File: src/rtl/snake_input_ctrl.sv
// snake_input_ctrl: upstream input stage of the snake game core.
// Synchronizes and debounces the four direction buttons, filters illegal
// turns, and produces the speed-selected move tick together with the
// registered direction the core should use on that tick.
// Optional feature macro: SNAKE_TURN_QUEUE_EN (2-entry turn FIFO instead
// of a single overwriting pending-turn register).
module snake_input_ctrl #(
    parameter int         DEBOUNCE_CYCLES  = 1000000,
    parameter int         BASE_TICK_CYCLES = 50000000,
    parameter logic [1:0] RESET_DIR        = 2'b11
) (
    input  logic       clk,
    input  logic       reset,
    input  logic [3:0] BTN,
    input  logic [2:0] SW,
    input  logic       halt,
    output logic [1:0] dir,
    output logic       move_tick,
    output logic [3:0] btn_pulse,
    output logic [1:0] pending_cnt
);

    localparam int DW = (DEBOUNCE_CYCLES > 1) ? $clog2(DEBOUNCE_CYCLES) : 1;
    localparam int TW = $clog2(BASE_TICK_CYCLES + 1);
    localparam logic [DW-1:0] DEB_LAST = DW'(DEBOUNCE_CYCLES - 1);
    localparam logic [TW-1:0] BASE_TC  = TW'(BASE_TICK_CYCLES);

    logic [3:0]    sync1;
    logic [3:0]    sync2;
    logic [3:0]    stable;
    logic [DW-1:0] deb_cnt [4];

    logic [TW-1:0] tick_cnt;
    logic [TW-1:0] period;
    logic [TW-1:0] period_last;
    logic          tick_hit;

    logic [1:0]    q0;
    logic [1:0]    q1;
    logic [1:0]    q_cnt;

    logic          pop;
    logic [1:0]    dir_next;
    logic [1:0]    q0_ap;
    logic [1:0]    q_cnt_ap;
    logic          have_cand;
    logic [1:0]    cand;
    logic [1:0]    ref_dir;
    logic          legal;
    logic [1:0]    q0_n;
    logic [1:0]    q1_n;
    logic [1:0]    q_cnt_n;

    assign pending_cnt = q_cnt;

    // Two-flop synchronizer bringing the raw buttons into the clock domain.
    always_ff @(posedge clk) begin
        if (reset) begin
            sync1 <= 4'd0;
            sync2 <= 4'd0;
        end else begin
            sync1 <= BTN;
            sync2 <= sync1;
        end
    end

    // Per-button debouncer: accept a new level after DEBOUNCE_CYCLES differing cycles, pulse on accepted presses.
    always_ff @(posedge clk) begin
        if (reset) begin
            stable    <= 4'd0;
            btn_pulse <= 4'd0;
            for (int i = 0; i < 4; i++) begin
                deb_cnt[i] <= '0;
            end
        end else begin
            for (int i = 0; i < 4; i++) begin
                btn_pulse[i] <= 1'b0;
                if (sync2[i] != stable[i]) begin
                    if (deb_cnt[i] == DEB_LAST) begin
                        stable[i]    <= sync2[i];
                        deb_cnt[i]   <= '0;
                        btn_pulse[i] <= sync2[i];
                    end else begin
                        deb_cnt[i] <= deb_cnt[i] + DW'(1);
                    end
                end else begin
                    deb_cnt[i] <= '0;
                end
            end
        end
    end

    // Next-state logic: tick detection, pop on tick, then legality check and push of the selected press.
    always_comb begin
        period      = BASE_TC >> SW;
        period_last = period - TW'(1);
        tick_hit    = !halt && (tick_cnt >= period_last);

        pop      = tick_hit && (q_cnt != 2'd0);
        dir_next = pop ? q0 : dir;
        q0_ap    = pop ? q1 : q0;
        q_cnt_ap = pop ? (q_cnt - 2'd1) : q_cnt;

        have_cand = !halt && (btn_pulse != 4'd0);
        if (btn_pulse[0]) begin
            cand = 2'd0;
        end else if (btn_pulse[1]) begin
            cand = 2'd1;
        end else if (btn_pulse[2]) begin
            cand = 2'd2;
        end else begin
            cand = 2'd3;
        end

`ifdef SNAKE_TURN_QUEUE_EN
        if (q_cnt_ap == 2'd0) begin
            ref_dir = dir_next;
        end else if (q_cnt_ap == 2'd1) begin
            ref_dir = q0_ap;
        end else begin
            ref_dir = q1;
        end
`else
        ref_dir = dir_next;
`endif

        legal = have_cand && (cand != ref_dir) &&
                !((cand[1] == ref_dir[1]) && (cand[0] != ref_dir[0]));

        q0_n    = q0_ap;
        q1_n    = q1;
        q_cnt_n = q_cnt_ap;

`ifdef SNAKE_TURN_QUEUE_EN
        if (legal && (q_cnt_ap != 2'd2)) begin
            if (q_cnt_ap == 2'd0) begin
                q0_n = cand;
            end else begin
                q1_n = cand;
            end
            q_cnt_n = q_cnt_ap + 2'd1;
        end
`else
        if (legal) begin
            q0_n    = cand;
            q_cnt_n = 2'd1;
        end
`endif
    end

    // Move-tick counter, registered direction and pending-turn storage.
    always_ff @(posedge clk) begin
        if (reset) begin
            tick_cnt  <= '0;
            move_tick <= 1'b0;
            dir       <= RESET_DIR;
            q0        <= 2'd0;
            q1        <= 2'd0;
            q_cnt     <= 2'd0;
        end else begin
            if (halt) begin
                tick_cnt  <= '0;
                move_tick <= 1'b0;
            end else if (tick_hit) begin
                tick_cnt  <= '0;
                move_tick <= 1'b1;
            end else begin
                tick_cnt  <= tick_cnt + TW'(1);
                move_tick <= 1'b0;
            end
            dir   <= dir_next;
            q0    <= q0_n;
            q1    <= q1_n;
            q_cnt <= q_cnt_n;
        end
    end

endmodule

File: config.mk
export PLATFORM = ihp-sg13g2
export DESIGN_NAME = snake_input_ctrl
export DESIGN_NICKNAME = d
export VERILOG_FILES = /design/src/rtl/snake_input_ctrl.sv
export SDC_FILE = /design/constraint.sdc
export NUM_CORES = 1
export LEC_CHECK = 0
export ABC_AREA = 1
export BUFFER_PORTS_ARGS = -buffer_cell sg13g2_buf_4
export CAP_MARGIN = 10
export CORE_UTILIZATION = 35
export DETAILED_ROUTE_END_ITERATION = 8
export GPL_TIMING_DRIVEN = 1
export HOLD_SLACK_MARGIN = 0.02
export PLACE_DENSITY_LB_ADDON = 0.08
export SKIP_LAST_GASP = 1
export SLEW_MARGIN = 10
export SYNTH_ARGS = -nofsm -noshare
export SYNTH_HDL_FRONTEND = slang
export SYNTH_SLANG_ARGS = --single-unit
File: constraint.sdc
create_clock -name clk -period 3.8 [get_ports clk]
set_input_delay 1.14 -clock clk [delete_from_list [all_inputs] [get_ports clk]]
set_output_delay 1.14 -clock clk [all_outputs]
set_load 0.005 [all_outputs]
======== After elaboration in Yosys (flattened, before gate mapping) ========
Memories as Yosys holds them, arrays and structs flattened.
Cells that the tools add are included.
word-level totals
  flip-flop bits (word level) ............. 49
  RAM bits ................................ 80
  bits of input ports ..................... 10
  output and inout bits ................... 9
  word-level logic and storage cells ...... 146
  memories ................................ 1
memories
  memory   words  width  rd ports  clocked after Yosys merged registers in  wr ports  RTL line  RTL
  deb_cnt  4      20     4         0                                        4         31        logic [DW-1:0] deb_cnt [4];
cells by class
  add/sub/neg operators ................... 7
  magnitude comparators ................... 1
  equality and inequality tests ........... 11
  shift operators ......................... 1
  multiplexer cells ....................... 67
  bitwise operators ....................... 20
  reductions and logical operators ........ 22
operators by type and width
  kind                     number
  $mux W20                 12
  $add A20 B1 Y20 const B  4
  $eq A20 B20 Y1 const B   4
  $mux W1                  50
  $add A26 B1 Y26 const B  1
  $ge A26 B26 Y1           1
  $shr A26 B3 Y26 const A  1
  $sub A26 B1 Y26 const B  1
  $reduce_or A3 Y1         5
  $or A1 B1 Y1             12
  $mux W2                  5
  $not A1 Y1               8
  $reduce_and A2 Y1        4
  $logic_and A1 B1 Y1      6
  $ne A1 B1 Y1             5
  $reduce_bool A2 Y1       2
  $reduce_bool A4 Y1       1
  $reduce_or A2 Y1         2
  $logic_not A1 Y1         2
  $ne A2 B2 Y1             1
  $sub A2 B1 Y2 const B    1
  $eq A1 B1 Y1             1

======== Longest topological paths before layout ========
Gate-level depths: netlist (run 1).
  depth after elaboration ................. 11
  depth in mapped cells ................... 28

======== Worst setup path after synthesis (run 1) ========
Ideal clock, no wire load.
  path type ............................... input to register
  start point ............................. input port SW[0]
  end point ............................... register q0[0]
  arrival ................................. 2.633 ns
  slack ................................... 1.040 ns
  stages on the path ...................... 22
  path buffers ............................ 2
  cell sequence ........................... buf_2 > inv_1 > o21ai_1 > nand2_1 > o21ai_1 > nor2_1 > nand2_1 > nand2_1 > nand2_1 > nand2_1 > nand2_1 > nand2_1 > nand2_1 > nand2_1 > nand3_1 > buf_2 > nand2_1 > nand3_1 > nand3_1 > inv_1 > nand2_1 > a21oi_1
between the ends
  longest elaborated chain between the ends .. 11
  elaborated cells on any way between the ends .. 15
  classes of those cells .................. add/sub (1); order compare (1); eq/ne (3); shift (1); mux (2); reduce/logical (7)
ends and longest elaborated chain
  item                                           RTL line  RTL
  from (decl)                                    15        input logic [2:0] SW,
  $shr A26 B3 Y26 *                              95        period = BASE_TC >> SW;
  $sub A26 B1 Y26 *                              96        period_last = period - TW'(1);
  $ge A26 B26 Y1 *                               97        tick_hit = !halt && (tick_cnt >= period_last);
  $logic_and A1 B1 Y1 *                          97
  $logic_and A1 B1 Y1 *                          99        pop = tick_hit && (q_cnt != 2'd0);
  $mux W2                                        100       dir_next = pop ? q0 : dir;
  $eq A1 B1 Y1 or $ne A1 B1 Y1 (tied branches)   128       !((cand[1] == ref_dir[1]) && (cand[0] != ref_dir[0]));
  $logic_and A1 B1 Y1                            128
  $logic_not A1 Y1                               128
  $logic_and A1 B1 Y1                            127       legal = have_cand && (cand != ref_dir) &&
  $mux W2 or $reduce_bool A2 Y1 (tied branches)  --
  to (signal assigned)                           172       q0 <= q0_n;
  to (decl)                                      38        logic [1:0] q0;
Every way passes the cells marked *; elsewhere a longest branch is shown, timed or not.
A chain may end at the register's enable or synchronous reset.

======== Worst setup path after layout (run 1) ========
  start point ............................. input port SW[2]
  end point ............................... register tick_cnt[8]
between the ends
  longest elaborated chain between the ends .. 5
ends and longest elaborated chain
  item                               RTL line  RTL
  $shr A26 B3 Y26                    95
  $sub A26 B1 Y26                    96
  $ge A26 B26 Y1                     97
  $logic_and A1 B1 Y1                97
  $reduce_or A3 Y1 (no source line)  --
  to (signal assigned)               168       tick_cnt <= tick_cnt + TW'(1);
  to (decl)                          33        logic [TW-1:0] tick_cnt;
No other way between the ends.

==> metrics.md, run 1 <==
| Metric | Value |
|---|---|
| Max Fclk | roughly 0.34 GHz |
| P_int | a little over 3 mW |
| Final hold violations | 0 |
| Antenna violations before repair | 0 |
| Psw | approximately 0.53 mW |
| Post-route minimum period | a little under 3 ns |
| Synth warnings | 1 |
| N_diodes | 0 |
| Congestion Overflow GR | 0 |
| TritonCTS clock tree | done |
| Via/cell ratio | between 5 and 6 |
| P&R area growth vs syn | 23.5% |
| Failing checks | fanout limit |
| Leading area contributor after synthesis | dfrbpq_1 |
| Pleak | 1180 nW |
| Num rows | 47 |
| Initial Util | 0.357 |
| Hold_buf cts | 0 |
| Layout Nets | ~970 |
| Final Util | 0.441 |
| Final period util | 0.779 |
| Layout cell share with drive strength beyond 1 | 0.132 |
| Synth cell types | 31 |
| Setup TNS | 0 ns |
| Critical path data required time | around 4.0 ns |
| DRT antenna net count | 0 |
| Synth top area share | 0.553 |
| Post-CTS setup repair buffer count | 0 |
| Final WL | 16.6 mm |
| Worst EP arrival | 3.18 ns |
| Worst hold slack | approximately 0.26 ns |
| DP HPWL | roughly 13 mm |
| GRT Total Usage | 0.0511 |
| Register Area | 6320 µm² |
| Mapped Cells | approximately 760 |
| Placer Congestion | 0.458 |
| Sequential area share after synthesis | 0.553 |
| Hold path depth | 1 |
| Synth top area cells | dfrbpq_1, nor2_1, nor3_1, nand2_1, inv_1 |
| DR iter-0 viols | 143 |
| Worst min path class | reg -> reg |
| Clock skew | about 0.015 ns |
| R2R depth | 25 |
| Core ar. | roughly 32000 µm² |
| Area of the multi-input gates | between 4000 and 5000 µm² |
| Relative slew slack | 0.911 |
| Num CTS Buffers | 49 |
| Final setup viols | 0 |
| First-pass GRT wire length | approximately 28 mm |
| Max-fanout violation count | 1 |
| Largest net degree at the start of global routing | 17 |
| Gate power share | 0.016 |
| Netlist Area Pre-Place | between 10000 and 15000 µm² |
| # DRC | 0 |
| Synth Register Bits | approximately 130 |
| Slew @ Worst Pin | between 0.2 and 0.25 ns |
| N_taps | 0 |
| Seq pwr share | 0.507 |
| Worst-Skew Late Latency | around 0.37 ns |
| Worst vdd ir | approximately 0.0046 V |
| Clk Tree Root Cell | buf_8 |
| Clock Power Share | 0.476 |
| Number of global-route vias before repair | ~5100 |
| Clock transition at the registers of the reported paths | about 0.020 ns |
| Sw Ratio | 0.146 |
| Maximum capacitance violations | 0 |
| Top-count cell post-synth | nor2_1 |
| Crit end category | flip-flop |
| Wire per inst | between 15 and 20 µm |
| Port Buffer Count | 18 |
| Setup Crit Path Kind | in -> reg |
| Max Buffers Root-to-Sink | 3 |
| Top_reg_cell synth | dfrbpq_1 |
| H-Tree Depth | 5 |
| Post-synth top cells | nor2_1, dfrbpq_1, nor3_1 |
| Die Height | approximately 220 µm |
| Critical Path Fanout Max | 8 |
| Clock Sinks | 129 |
| Post-CTS sizing | 0 |
| DR pass1 iterations | 4 |
| Die W | about 220 µm |
| Die area | roughly 46000 µm² |
| Status | complete, but fails checks |
| Pwr dens | 258 nW/µm² |
| Fillers | approximately 2000 |
| Startpoint types | input pin |
| RSZ-0062 raised after global routing | false |
| Via Count | about 5000 |
| Synthesized area per cell | 15.1 µm² |
| Final Max Slew Viols | 0 |
| # IOs | 19 |
-- power by group through the flow --
stage          registers [mW]  clock network, mW  logic (mW)
6_report                 1.85               1.73      0.0590
5_1_grt                  1.84               1.84      0.0688
4_1_cts                  1.85               1.77      0.0573
3_5_place_dp             1.86                  0      0.0572
3_3_place_gp             1.86                  0      0.0566
2_1_floorplan            1.86                  0      0.0427
-- layer usage --
layer | wire, µm | GRT usage | share of wire
Metal2 | 9530 | 0.128 | 0.57
Metal3 | 6740 | 0.0801 | 0.41
Metal4 | 294 | 0.000855 | 0.018
Metal5 | 4 | 0 | 0.00024
-- critical path: stages --
cell     delay [ns]
buf_4          0.07
buf_1          0.15
inv_1          0.11
nand2_1        0.08
nand2_1        0.09
o21ai_1        0.13
nor2_1         0.08
nand2_1        0.05
nand2_1        0.06
nand2_1        0.04
nand2_1        0.05
nand2_1        0.04
nand2_1        0.08
nand2_1        0.05
nand2_1        0.14
nor3_1         0.20
inv_1          0.16
buf_1          0.18
buf_1          0.18
nor3_1         0.11
-- area by class of cell --
cell class	count	area share
clock inverter	1	0.000386
tie	129	0.0664
timing repair buffer	35	0.0273
sequential	129	0.448
multi-input combinational	505	0.310
inverter	106	0.0412
clock buffer	49	0.107
-- flip-flops by register name, summed over array words and instances (netlist names) --
name and flops:
btn_pulse 4, q0 2, deb_cnt 80, sync1 4, dir 2, tick_cnt 26, stable 4, pending_cnt 2
sync2 4, move_tick 1
-- cells in the final DEF, fill, tap and decap left out, drive strengths merged --
cell type  count
and2           5
o21ai         11
xnor2          3
and3           2
dfrbpq       129
a22oi          9
nor2b         24
tiehi        129
nand3b         2
nand4          8
nand3         19
nor3         110
nor4           5
or4            1
inv          107
buf           84
a21oi         14
nand2        118
or2            1
xor2           3
nand2b         6
a21o           1
nor2         163
-- kinds of logic (layout without fill, tap and decap cells) --
kind of cell    count (synthesis)  after routing  synth area share
compound gates                 35             35            0.0295
flops                         129            129             0.553
other cells                     1            129          0.000636
simple gates                  464            464             0.346
xor+xnor                        6              6           0.00763
buf+inv                       121            191            0.0628
-- metrics by stage --
stage               setup slack, ns  area (µm²)  total power [mW]  cells
floorplan                      1.04       12300              1.90    884
global placement              0.611       12600              1.92    904
detailed placement            0.481       12600              1.92    904
CTS                           0.867       14100              3.67    954
global route                  0.587       14100              3.76    954
finish                        0.840       14100              3.64    954
-- path summary, 6_finish.rpt --
check	startpoint	slack, ns	end
max reg2reg	tick_cnt[0]$_SDFF_PP0_	1.54	tick_cnt[24]$_SDFF_PP0_
max	SW[2]	0.84	tick_cnt[8]$_SDFF_PP0_
min	sync1[3]$_SDFF_PP0_	0.26	sync2[3]$_SDFF_PP0_
min reg2reg	sync1[3]$_SDFF_PP0_	0.26	sync2[3]$_SDFF_PP0_
No activity file was read; power rests on OpenSTA's default activity.
==> run 2: changes to the inputs <==
- clock period: 3.8 -> 3 ns (I/O delays scaled with it)
==> metrics.md, run 2 (synthesis results as in run 1) <==
| Metric | Value |
|---|---|
| Placement Setup Slack | 0.134 ns (was 0.481 ns) |
| Final WS setup | 0.530 ns (was 0.840 ns) |
| Via Count | 4803 (was 4909) |
| Max incr delay on CP | 0.15 ns (was 0.20 ns) |
| Layout cell share with drive strength beyond 1 | 0.132 (about the same) |
| Clock transition at the registers of the reported paths | 0.02 ns (about the same) |
| Stages on worst setup path | 20 (unchanged) |
| Wire per inst | 17.4 µm (about the same) |
| Seq pwr share | 0.507 (about the same) |
| RSZ-0062 raised after global routing | false (unchanged) |
| Worst min path class | reg -> reg (unchanged) |
| Status | complete, but fails checks (unchanged) |
| Post-CTS setup repair buffer count | 0 (unchanged) |
| Clock Power Share | 0.476 (about the same) |
| Worst-path cell chain | buf_4 > buf_1 > nor2_1 > nor2_1 > inv_1 > nor2_1 > inv_1 > a21oi_1 > nand4_1 > nor2_1 > nand2_1 > nand2_1 > nand2_1 > nand2_1 > nand4_1 > nand3_1 > nand3_1 > inv_1 > nand2_1 > a21oi_1 (was buf_4 > buf_1 > inv_1 > nand2_1 > nand2_1 > o21ai_1 > nor2_1 > nand2_1 > nand2_1 > nand2_1 > nand2_1 > nand2_1 > nand2_1 > nand2_1 > nand2_1 > nor3_1 > inv_1 > buf_1 > buf_1 > nor3_1) |
| Register Area | 6320 µm² (unchanged) |
| Num CTS Buffers | 49 (unchanged) |
| Largest regs | deb_cnt: 80 flops, tick_cnt: 26 flops (unchanged) |
| Number of flip-flops in the largest register | 80 (unchanged) |
| Die Height | 216 µm (unchanged) |
| Slowest CP cell | nand4_1 (was nor3_1) |
| N_taps | 0 (unchanged) |
| Final setup viols | 0 (unchanged) |
| Die area | 46500 µm² (unchanged) |
| Commonest non-fill, non-tap cell in the layout | nor2_1 (unchanged) |
| Final period util | 0.823 |
| Final WL | 16.6 mm (about the same) |
| Setup TNS | 0 ns (unchanged) |
| H-Tree Depth | 5 (unchanged) |
| First-pass GRT wire length | 28.3 mm (was 28.2 mm) |
| Top reg by flops | deb_cnt (unchanged) |
| Final non-filler cell area | 14100 µm² (about the same) |
| Number of global-route vias before repair | 4950 (was 5105) |
| Antenna violations before repair | 0 (unchanged) |
| Final hold violations | 0 (unchanged) |
| Max Buffers Root-to-Sink | 3 (unchanged) |
| # IOs | 19 (unchanged) |
| CP top delay family | simple AND/OR/NAND/NOR gates (unchanged) |
| Max Fclk | approximately 0.40 GHz |
| Placer Congestion | 0.477 (was 0.458) |
| Post-route minimum period | roughly 2.5 ns |
| Worst-Skew Late Latency | 0.36 ns (was 0.37 ns) |
| Clk Tree Root Cell | buf_8 (unchanged) |
| Commonest non-fill, non-tap cells in the layout | nor2_1, dfrbpq_1, tiehi, nor3_1, inv_1 (unchanged) |
| DP HPWL | 12.8 mm (was 12.7 mm) |
| Initial Util | 0.357 (unchanged) |
| Pleak | 1180 nW (about the same) |
| DR iter-0 viols | 206 (was 143) |
| Area of the multi-input gates | 4380 µm² (unchanged) |
| WP buf/inv | 5 (was 6) |
| DRT antenna net count | 0 (unchanged) |
| WL Metal2 | 9.69 mm (was 9.53 mm) |
| Metal4 routed WL | 286 µm (was 294 µm) |
| Placed Area | 12600 µm² (about the same) |
| Critical path data required time | 3.23 ns (was 4.02 ns) |
| Psw | 0.674 mW (was 0.531 mW) |
| Port Buffer Count | 18 (unchanged) |
| N_diodes | 0 (unchanged) |
| Setup Crit Path Kind | in -> reg (unchanged) |
| Worst EP arrival | 2.70 ns (was 3.18 ns) |
| Maximum capacitance violations | 0 (unchanged) |
| GRT Total Usage | 0.0518 (was 0.0511) |
| Post-CTS sizing | 0 (unchanged) |
| Routed wl Metal3 | 6.67 mm (was 6.74 mm) |
| Max-fanout violation count | 1 (unchanged) |
| Num rows | 47 (unchanged) |
| Final Max Slew Viols | 0 (unchanged) |
| Core ar. | 32000 µm² (unchanged) |
| Via/cell ratio | 5.02 (was 5.15) |
| P_int | 3.93 mW (was 3.11 mW) |
| Congestion Overflow GR | 0 (unchanged) |
| TritonCTS clock tree | done (unchanged) |
| Most frequent CP cell | nand2_1 (unchanged) |
| Final Util | 0.442 (was 0.441) |
| Hold path depth | 1 (unchanged) |
| # DRC | 0 (unchanged) |
| Worst vdd ir | 0.00301 V (was 0.00458 V) |
| Fillers | 1974 (was 1966) |
| Critical Path Fanout Max | 7 (was 8) |
| Clock skew | 0.00374 ns (was 0.0148 ns) |
| Gate power share | 0.016 (about the same) |
| DR pass1 iterations | 4 (unchanged) |
| Relative slew slack | 0.899 (was 0.911) |
| Hold_buf cts | 0 (unchanged) |
| Sw Ratio | 0.146 (about the same) |
| P&R area growth vs syn | 23.7% (was 23.5%) |
| Slew @ Worst Pin | 0.253 ns (was 0.223 ns) |
| Failing checks | fanout limit (unchanged) |
| Clock Sinks | 129 (unchanged) |
| Crit end category | flip-flop (unchanged) |
| Layout Nets | 967 (was 965) |
| R2R depth | 23 (was 25) |
| Startpoint types | input pin (unchanged) |
| Largest net degree at the start of global routing | 17 (unchanged) |
| Die W | 216 µm (unchanged) |
| Pwr dens | 326 nW/µm² (was 258 nW/µm²) |
run 2: stage by stage:
| stage | total power, mW | hold WS [ns] | cells |
|---|---|---|---|
| after floorplan | 2.41 | 0.243 | 884 |
| after global routing | 4.75 | 0.266 | 956 |
| after global placement | 2.43 | 0.250 | 906 |
| after detailed placement | 2.43 | 0.255 | 906 |
| after CTS | 4.65 | 0.261 | 956 |
| final | 4.61 | 0.259 | 956 |
run 2: path summary, 6_finish.rpt:
check,slack (ns),startpoint,to
hold reg to reg,0.26,sync1[0]$_SDFF_PP0_,sync2[0]$_SDFF_PP0_
hold / removal,0.26,sync1[0]$_SDFF_PP0_,sync2[0]$_SDFF_PP0_
setup / recovery,0.53,SW[2],q0[0]$_SDFFE_PP0P_
setup reg to reg,0.71,tick_cnt[2]$_SDFF_PP0_,tick_cnt[25]$_SDFF_PP0_
run 2: power by group through the flow:
stage | combinational (mW) | clock (mW) | sequential, mW
after floorplan | 0.0541 | 0 | 2.36
after CTS | 0.0740 | 2.24 | 2.34
after global routing | 0.0876 | 2.33 | 2.34
after global placement | 0.0730 | 0 | 2.36
after detailed placement | 0.0737 | 0 | 2.36
final | 0.0751 | 2.20 | 2.34
run 2: layer usage:
metal,share of wire,global-route usage
Metal5,0,0
Metal4,0.017,0.00161
Metal3,0.40,0.0777
Metal2,0.58,0.133
run 2: cell type report:
type,count,area share
inverter,106,0.0411
clock buffer,49,0.107
timing repair buffer,37,0.0283
clock inverter,1,0.000385
tie,129,0.0663
multi-input combinational,505,0.310
sequential,129,0.448
==> run 3: changes to the inputs <==
- clock period: 3 -> 2.2 ns (I/O delays scaled with it)
==> metrics.md, run 3 (synthesis results as in run 1) <==
| Metric | Value |
|---|---|
| Clock transition at the registers of the reported paths | 0.02 ns (about the same) |
| Final non-filler cell area | 15200 µm² (was 14100 µm²) |
| Post-route minimum period | 2.14 ns |
| Critical path data required time | 2.45 ns (was 3.23 ns) |
| Slew @ Worst Pin | 0.279 ns (was 0.253 ns) |
| Psw | 0.925 mW (was 0.674 mW) |
| Commonest non-fill, non-tap cells in the layout | buf_1, nor2_1, tiehi, dfrbpq_1, nor3_1 (was nor2_1, dfrbpq_1, tiehi, nor3_1, inv_1) |
| Number of flip-flops in the largest register | 80 (unchanged) |
| Clock Power Share | 0.475 (was 0.476) |
| Status | complete, but fails checks (unchanged) |
| Via/cell ratio | 4.88 (was 5.02) |
| Max Fclk | approximately 0.47 GHz |
| Seq pwr share | 0.506 (was 0.507) |
| Commonest non-fill, non-tap cell in the layout | buf_1 (was nor2_1) |
| Die W | 216 µm (unchanged) |
| Congestion Overflow GR | 0 (unchanged) |
| Clock skew | 0.0116 ns (was 0.00374 ns) |
| Final setup viols | 0 (unchanged) |
| Final Max Slew Viols | 0 (unchanged) |
| RSZ-0062 raised after global routing | true (was false) |
| Fillers | 1935 (was 1974) |
| TritonCTS clock tree | done (unchanged) |
| Critical Path Fanout Max | 3 (was 7) |
| N_diodes | 0 (unchanged) |
| Cell count after placement | 960 (was 906) |
| DP HPWL | 13.0 mm (was 12.8 mm) |
| Layout cell share with drive strength beyond 1 | 0.161 (was 0.132) |
| # IOs | 19 (unchanged) |
| Slowest CP cell | dfrbpq_1 (was nand4_1) |
| Setup TNS | 0 ns (unchanged) |
| Final hold violations | 0 (unchanged) |
| Pleak | 1120 nW (was 1180 nW) |
| Setup Crit Path Kind | reg -> reg (was in -> reg) |
| Maximum capacitance violations | 0 (unchanged) |
| Gate power share | 0.020 (was 0.016) |
| Initial Util | 0.357 (unchanged) |
| Clk Tree Root Cell | buf_8 (unchanged) |
| GRT Total Usage | 0.0528 (was 0.0518) |
| Clock Sinks | 129 (unchanged) |
| Worst-Skew Late Latency | 0.37 ns (was 0.36 ns) |
| First-pass GRT wire length | 29.2 mm (was 28.3 mm) |
| Max incr delay on CP | 0.18 ns (was 0.15 ns) |
| Largest regs | deb_cnt: 80 flops, tick_cnt: 26 flops (unchanged) |
| DRT antenna net count | 0 (unchanged) |
| Placer Congestion | 0.451 (was 0.477) |
| Num rows | 47 (unchanged) |
| Max Buffers Root-to-Sink | 3 (unchanged) |
| Layout Nets | 1098 (was 967) |
| Die area | 46500 µm² (unchanged) |
| Most frequent CP cell | buf_1 (was nand2_1) |
| Port Buffer Count | 18 (unchanged) |
| Antenna violations before repair | 0 (unchanged) |
| H-Tree Depth | 5 (unchanged) |
| Final cell count without fillers | 1087 (was 956) |
| DR iter-0 viols | 180 (was 206) |
| Failing checks | fanout limit (unchanged) |
| Final period util | 0.972 |
| Max-fanout violation count | 1 (unchanged) |
| Crit end category | flip-flop (unchanged) |
| Wire per inst | 16.5 µm (was 17.4 µm) |
| Relative slew slack | 0.889 (was 0.899) |
| Register Area | 6330 µm² (was 6320 µm²) |
| Via Count | 5306 (was 4803) |
| Num CTS Buffers | 49 (unchanged) |
| Pwr dens | 414 nW/µm² (was 326 nW/µm²) |
| Core ar. | 32000 µm² (unchanged) |
| P&R area growth vs syn | 33.5% (was 23.7%) |
| Placed Area | 13100 µm² (was 12600 µm²) |
| Worst vdd ir | 0.00647 V (was 0.00301 V) |
| Sw Ratio | 0.147 (was 0.146) |
| Startpoint types | flip-flop (was input pin) |
| # DRC | 0 (unchanged) |
| Final WL | 17.9 mm (was 16.6 mm) |
| N_taps | 0 (unchanged) |
| DR pass1 iterations | 4 (unchanged) |
| Worst EP arrival | 2.38 ns (was 2.70 ns) |
| Worst min path class | reg -> reg (unchanged) |
| Number of global-route vias before repair | 5279 (was 4950) |
| Top reg by flops | deb_cnt (unchanged) |
| P_int | 5.38 mW (was 3.93 mW) |
| Largest net degree at the start of global routing | 17 (unchanged) |
| Area of the multi-input gates | 4470 µm² (was 4380 µm²) |
| Die Height | 216 µm (unchanged) |
run 3: cell count changes in the layout (fill, tap and decap cells not counted), moves of 3 or more:
cell,delta
nor2_1,-6
dfrbpq_2,+3
nand2_2,+18
inv_2,+10
buf_4,+5
buf_1,+122
nand2_1,-18
dfrbpq_1,-3
nor2_2,+6
buf_2,+4
inv_1,-11
run 3: what timing repair did:
action	4_1_cts	5_1_grt
endpoints found under the hold margin	0	0
setup buffers	0	77
setup endpoints to repair	0	24
gates resized for setup	0	38
hold buffers	0	0
run 3: path summary, 6_finish.rpt:
| check | from | endpoint | slack [ns] | depth (start not counted) |
|---|---|---|---|---|
| setup / recovery | deb_cnt[3][1]$_SDFF_PP0_ | deb_cnt[3][6]$_SDFF_PP0_ | 0.06 | 30 |
| hold / removal | sync1[0]$_SDFF_PP0_ | sync2[0]$_SDFF_PP0_ | 0.25 | 1 |
| setup reg to reg | deb_cnt[3][1]$_SDFF_PP0_ | deb_cnt[3][6]$_SDFF_PP0_ | 0.06 | 30 |
| hold reg to reg | sync1[0]$_SDFF_PP0_ | sync2[0]$_SDFF_PP0_ | 0.25 | 1 |
run 3: cell type report:
cell class / instances / area share
inverter: 106 / 0.0396
timing repair buffer: 168 / 0.0914
sequential: 129 / 0.415
multi-input combinational: 505 / 0.293
tie: 129 / 0.0614
clock buffer: 49 / 0.0987
clock inverter: 1 / 0.000357
run 3: layer usage:
layer,up-vias,wire length (µm),GRT usage,part of all wire
Metal2,2197,10600,0.136,0.59
Metal4,0,356,0,0.020
Metal1,3048,-,-,-
Metal5,-,0,0,0
Metal3,61,6950,0.0806,0.39
run 3: through the flow:
step | total power [mW] | setup slack, ns | util | hold WS (ns)
finish | 6.31 | 0.0624 | 0.477 | 0.254
global route | 6.52 | -0.156 | 0.477 | 0.249
CTS | 6.37 | 0.0583 | 0.455 | 0.255
detailed placement | 3.33 | -0.253 | 0.408 | 0.249
global placement | 3.33 | -0.187 | 0.408 | 0.250
floorplan | 3.29 | 0.00643 | - | 0.243
run 3: worst max-delay path, delay by kind of cell, from the launching register on:
family | cells | cell delay (ns)
buffers and inverters | 23 | 1.42
flip-flops | 1 | 0.18
AND/OR/NAND/NOR | 7 | 0.42
run 3: power by group through the flow:
stage	Combinational, mW	Sequential [mW]	Clock [mW]
floorplan	0.0746	3.21	0
global placement	0.120	3.21	0
detailed placement	0.120	3.21	0
CTS	0.121	3.19	3.06
global route	0.144	3.19	3.18
finish	0.125	3.19	2.99
